==> src/rtl/audio_pkg.sv <==
// Shared types and constants for the audio DAC feeder path.
package audio_pkg;

  // Default audio word length, matching the codec controller.
  localparam int unsigned DefaultWl = 32;

  // Feeder playback state.
  typedef enum logic {
    StFill = 1'b0,
    StPlay = 1'b1
  } feed_state_e;

  // Word presented to the codec when nothing valid is available.
  localparam logic [DefaultWl-1:0] Silence = '0;

endpackage

==> src/rtl/audio_sample_fifo.sv <==
// Single-clock sample FIFO with explicit occupancy counter and synchronous flush.
module audio_sample_fifo #(
  parameter int unsigned WL         = 32,
  parameter int unsigned DEPTH_LOG2 = 6
) (
  input  logic                  clk_i,
  input  logic                  rst_ni,
  input  logic                  flush_i,
  input  logic                  push_i,
  input  logic [WL-1:0]         data_i,
  input  logic                  pop_i,
  output logic [WL-1:0]         data_o,
  output logic [DEPTH_LOG2:0]   level_o,
  output logic                  full_o,
  output logic                  empty_o
);

  localparam int unsigned Depth = 2 ** DEPTH_LOG2;
  localparam logic [DEPTH_LOG2:0] DepthLvl = (DEPTH_LOG2 + 1)'(Depth);

  logic [WL-1:0]         mem_q [Depth];
  logic [DEPTH_LOG2-1:0] wr_ptr_q, wr_ptr_d;
  logic [DEPTH_LOG2-1:0] rd_ptr_q, rd_ptr_d;
  logic [DEPTH_LOG2:0]   level_q, level_d;
  logic                  do_push, do_pop;

  assign full_o  = (level_q == DepthLvl);
  assign empty_o = (level_q == '0);
  assign level_o = level_q;
  assign data_o  = mem_q[rd_ptr_q];

  // Overflowing pushes and underflowing pops are dropped here as a safety net.
  assign do_push = push_i & ~full_o;
  assign do_pop  = pop_i & ~empty_o;

  // Next-state for pointers and occupancy; pointers wrap modulo depth.
  always_comb begin
    wr_ptr_d = wr_ptr_q;
    rd_ptr_d = rd_ptr_q;
    level_d  = level_q;
    if (do_push) wr_ptr_d = wr_ptr_q + 1'b1;
    if (do_pop)  rd_ptr_d = rd_ptr_q + 1'b1;
    case ({do_push, do_pop})
      2'b10:   level_d = level_q + 1'b1;
      2'b01:   level_d = level_q - 1'b1;
      default: level_d = level_q;
    endcase
  end

  // Pointer and occupancy registers; reset and flush both empty the FIFO.
  always_ff @(posedge clk_i) begin
    if (!rst_ni || flush_i) begin
      wr_ptr_q <= '0;
      rd_ptr_q <= '0;
      level_q  <= '0;
    end else begin
      wr_ptr_q <= wr_ptr_d;
      rd_ptr_q <= rd_ptr_d;
      level_q  <= level_d;
    end
  end

  // Sample storage; contents need no reset since occupancy guards reads.
  always_ff @(posedge clk_i) begin
    if (rst_ni && !flush_i && do_push) begin
      mem_q[wr_ptr_q] <= data_i;
    end
  end

endmodule

==> src/rtl/audio_dac_feeder.sv <==
// Elastic buffer feeding the codec controller's dac_data, one word per tx_done.
module audio_dac_feeder
  import audio_pkg::*;
#(
  parameter int unsigned WL         = DefaultWl,
  parameter int unsigned DEPTH_LOG2 = 6,
  parameter int unsigned PREFILL    = 16
) (
  input  logic                clk_i,
  input  logic                rst_ni,
  input  logic                enable_i,
  input  logic [WL-1:0]       s_data_i,
  input  logic                s_valid_i,
  output logic                s_ready_o,
  input  logic                tx_done_i,
  output logic [WL-1:0]       dac_data_o,
  output logic [DEPTH_LOG2:0] level_o,
  output logic                playing_o,
  output logic [15:0]         underrun_cnt_o
);

  localparam logic [DEPTH_LOG2:0] PrefillLvl = (DEPTH_LOG2 + 1)'(PREFILL);

  feed_state_e   state_q, state_d;
  logic [WL-1:0] dac_data_q, dac_data_d;
  logic [15:0]   underrun_cnt_q, underrun_cnt_d;

  logic          fifo_full, fifo_empty, push, pop;
  logic [WL-1:0] fifo_head;
  logic [DEPTH_LOG2:0] fifo_level;

  // Ready comes from registered occupancy only; held low while in reset.
  assign s_ready_o = rst_ni & enable_i & ~fifo_full;
  assign push      = s_valid_i & s_ready_o;

  audio_sample_fifo #(
    .WL         (WL),
    .DEPTH_LOG2 (DEPTH_LOG2)
  ) u_fifo (
    .clk_i   (clk_i),
    .rst_ni  (rst_ni),
    .flush_i (~enable_i),
    .push_i  (push),
    .data_i  (s_data_i),
    .pop_i   (pop),
    .data_o  (fifo_head),
    .level_o (fifo_level),
    .full_o  (fifo_full),
    .empty_o (fifo_empty)
  );

  // Feeder FSM: prefill, then one pop per tx_done; an empty FIFO at tx_done is an underrun.
  always_comb begin
    state_d        = state_q;
    dac_data_d     = dac_data_q;
    underrun_cnt_d = underrun_cnt_q;
    pop            = 1'b0;
    if (!enable_i) begin
      state_d    = StFill;
      dac_data_d = WL'(Silence);
    end else begin
      unique case (state_q)
        StFill: begin
          dac_data_d = WL'(Silence);
          if (fifo_level >= PrefillLvl) state_d = StPlay;
        end
        StPlay: begin
          if (tx_done_i) begin
            if (!fifo_empty) begin
              pop        = 1'b1;
              dac_data_d = fifo_head;
            end else begin
              dac_data_d = WL'(Silence);
              state_d    = StFill;
              if (underrun_cnt_q != 16'hFFFF) underrun_cnt_d = underrun_cnt_q + 16'd1;
            end
          end
        end
        default: state_d = StFill;
      endcase
    end
  end

  // State, output word and underrun counter registers.
  always_ff @(posedge clk_i) begin
    if (!rst_ni) begin
      state_q        <= StFill;
      dac_data_q     <= '0;
      underrun_cnt_q <= '0;
    end else begin
      state_q        <= state_d;
      dac_data_q     <= dac_data_d;
      underrun_cnt_q <= underrun_cnt_d;
    end
  end

  assign dac_data_o     = dac_data_q;
  assign level_o        = fifo_level;
  assign playing_o      = (state_q == StPlay);
  assign underrun_cnt_o = underrun_cnt_q;

endmodule

==> config.mk <==
export PLATFORM = ihp-sg13g2
export DESIGN_NAME = audio_dac_feeder
export DESIGN_NICKNAME = d
export VERILOG_FILES = /design/src/rtl/audio_pkg.sv /design/src/rtl/audio_sample_fifo.sv /design/src/rtl/audio_dac_feeder.sv
export SDC_FILE = /design/constraint.sdc
export NUM_CORES = 2
export LEC_CHECK = 0
export ABC_AREA = 1
export BUFFER_PORTS_ARGS = -buffer_cell sg13g2_buf_1
export CAP_MARGIN = 0
export CORE_UTILIZATION = 45
export CTS_CLUSTER_SIZE = 7
export DETAILED_ROUTE_END_ITERATION = 10
export PLACE_DENSITY = 0.65
export SYNTH_ARGS = -nofsm -noshare
export SYNTH_HDL_FRONTEND = slang
export SYNTH_SLANG_ARGS = --single-unit
==> constraint.sdc <==
create_clock -name clk_i -period 3.3 [get_ports clk_i]
set_input_delay 0.495 -clock clk_i [delete_from_list [all_inputs] [get_ports clk_i]]
set_output_delay 0.495 -clock clk_i [all_outputs]
set_load 0.03 [all_outputs]
==> results.cfg <==
[status]
violations = max-fanout violations
outcome = finished, violations left

[power]
p_leak_nw = 13300
ir_drop_mv = 17.6
power_per_cell_area_nw_per_um2 = 281

[yosys]
syn_area_um2 = 189000
yosysSeqAreaShare_pct = 55.1
synth_top_area_share_pct = 55.1
syn-mean-instance-area_um2 = 16.4
yosysWarnings = 1
yosys_most_used_dff = dfrbpq_1
synth_cells = 11483
synth_cell_types = 34
yosysTopAreaCell = dfrbpq_1
synthTopCellsByArea = dfrbpq_1 (55%), o21ai_1 (13%), nand2_1 (9.6%)
synth-seq-cells = 2122

[setup_path]
endpoint_kind = flip-flop
r2r_cells = 14
r2r_setup_slack_ps = 330
r2r_end = dac_data_o[8]
max_stage_delay_ps = 490
worst-path-max-fanout = 8
crit_chain = buf_4, buf_4, buf_1, buf_1, buf_1, a21o_1, a21oi_1, o21ai_1, nand3_1, nand3_1, nand3_1, nand2_1, nand2_1, a21oi_1
startpoint_type = flip-flop
cp_data_arrival_time_ps = 3300
crit_required_ps = 3640
path_class = reg2reg
cp_slowest_cell = dfrbpq_1

[cells_and_area]
final_layout_size_suffix_gt1_share_pct = 5.34
area_delta_synth_final_pct = 17.6
nets = 14749
multiInputGateArea_um2 = 66700
nFillCells = 22982
seq_area_um2 = 104000
fin_util_pct = 53.4

[clock_network]
cts_buffers = 385
h-tree-depth = 6
holdBufCountCts = 0
cts-root-buf = buf_16
cts_resized = 0
clockBufferDepth = 4
cts_setup_buffers = 0
insertion_delay_ps = 470
tritoncts = done
cts_sinks = 2122
clk_pin_slew_ps = 20

[floorplan]
die_w_um = 682
rows = 170
die_area_um2 = 466000
die_h_um = 682
ioPinCount = 94
coreArea_um2 = 416000
initial_core_util_pct = 45.4
taps = 0

[timing]
slew_headroom_pct = 69.2
finalMaxSlewViolations = 0
fin_crit_sh_pct = 89.9
finalSetupViolations = 0
max_freq_ghz = 0.337
min_period_ps = 2970
fin_tns_setup_ps = 0
tightestPinTransition_ps = 772
whs_ps = 283
setup_slack_ps = 333
clock_skew_ps = 18.0
rsz0062_at_grt = no
drv_fanout = 2
hold_viol = 0

[drt]
ant_nets = 0
wl_per_cell_um = 31.6
dr.pass1.iters = 7
via_per_inst = 6.13
vias = 90290
first_iter_violations = 6215
drt-total-wl_um = 466000
drc = 0

[grt]
grt_pass1_vias = 87960
grt_pass1_wl_um = 679000
grt_start_max_net_pins = 17
antenna_found_initial = 16
track_usage_pct = 12.4
overflow = 0

[placed_design]
place.gp.congestion = 0.488
portBuffers = 93
dp_hpwl_um = 355000
pre_cts_ws_ps = 359

[min_path]
holdPathStages = 2
hp-start = u_fifo.mem_q[19][3]
whs_endpoint = u_fifo.mem_q[19][3]
hp-class = reg2reg

[job]
max-cap-violations = 0
## cell type report
cell class	instances	share of cell area (%)
Antenna cell	4	0.00981
Clock buffer	402	8.22
Inverter	505	1.25
Timing Repair Buffer	1900	6.72
Clock inverter	1	0.00245
Sequential cell	2122	46.8
Tie cell	2122	6.94
Multi-Input combinational cell	7676	30.0
## sequential cells by signal, indices dropped and copies added (netlist names), named ones only
signal	count
u_fifo.mem_q	2048
underrun_cnt_o	16
dac_data_o	32
playing_o	1
u_fifo.wr_ptr_q	6
u_fifo.rd_ptr_q	6
u_fifo.level_o	7
## report_power, final
part / switching (mW) / internal, mW
sequential: 0.0431 / 35.0
combinational: 0.843 / 0.189
clock: 8.55 / 17.7
total: 9.43 / 52.9
## worst max-delay path by stage
stage                         start                   end  slack (ps)  cells after the start
after floorplan              rst_ni  u_fifo.mem_q[15][13]        1420                     17
after global placement    flip-flop        dac_data_o[29]         370                     14
after detailed placement  flip-flop        dac_data_o[29]         360                     14
after CTS                 flip-flop        dac_data_o[29]         370                     14
after global routing      flip-flop        dac_data_o[29]         120                     13
final                     flip-flop         dac_data_o[8]         330                     14
## critical path: cells and delay by family (launching register included)
kind / cells / cell delay, ps
compound gates: 4 / 430
buf+inv: 5 / 1150
flops: 1 / 490
simple gates: 5 / 740
## Yosys cell counts, types with 13 or more instances
library cell and n:
nand3_1 561, a221oi_1 133, nor2b_1 29, a22oi_1 45
nor2_2 18, buf_4 464, nor2_1 86, nand2b_1 250
inv_1 499, dfrbpq_1 2122, buf_16 18, nand2_1 2497
buf_1 284, a21oi_1 1000, nand3b_1 13, nand2_2 127
a21o_1 103, buf_2 281, nor3_1 109, buf_8 132
o21ai_1 2658
## cells by family (layout without fill, tap and decap cells)
kind of cell,count (synthesis),after routing,share of synthesized area (%)
simple gates,3719,3719,15.6
other cells,1,2126,0.00385
compound gates,3941,3941,19.6
buf+inv,1684,2808,9.57
xor+xnor,7,7,0.0539
mux,9,9,0.0866
flops,2122,2122,55.1
## layer usage
layer	wire (µm)	global-route usage, %
Metal4	23600	0.379
Metal5	715	0.0543
Metal2	222000	28.4
Metal3	219000	21.4
## placed cells by master, fill, tap and decap left out, types with 145 or more instances in the layout
cell type,instances
o21ai_1,2658
nand2_1,2497
dfrbpq_1,2122
tiehi,2122
buf_1,1675
a21oi_1,1000
nand3_1,561
inv_1,500
buf_16,403
nand2b_1,250
buf_2,145
## stage by stage
step / cell area [µm²] / std cells / total power, mW
after floorplan: 204000 / 13604 / 36.0
after global placement: 204000 / 14324 / 36.3
after detailed placement: 204000 / 14325 / 36.3
after CTS: 222000 / 14728 / 62.3
after global routing: 222000 / 14730 / 63.4
final: 222000 / 14732 / 62.4
Note: power is estimated with default switching activity, not from simulation.
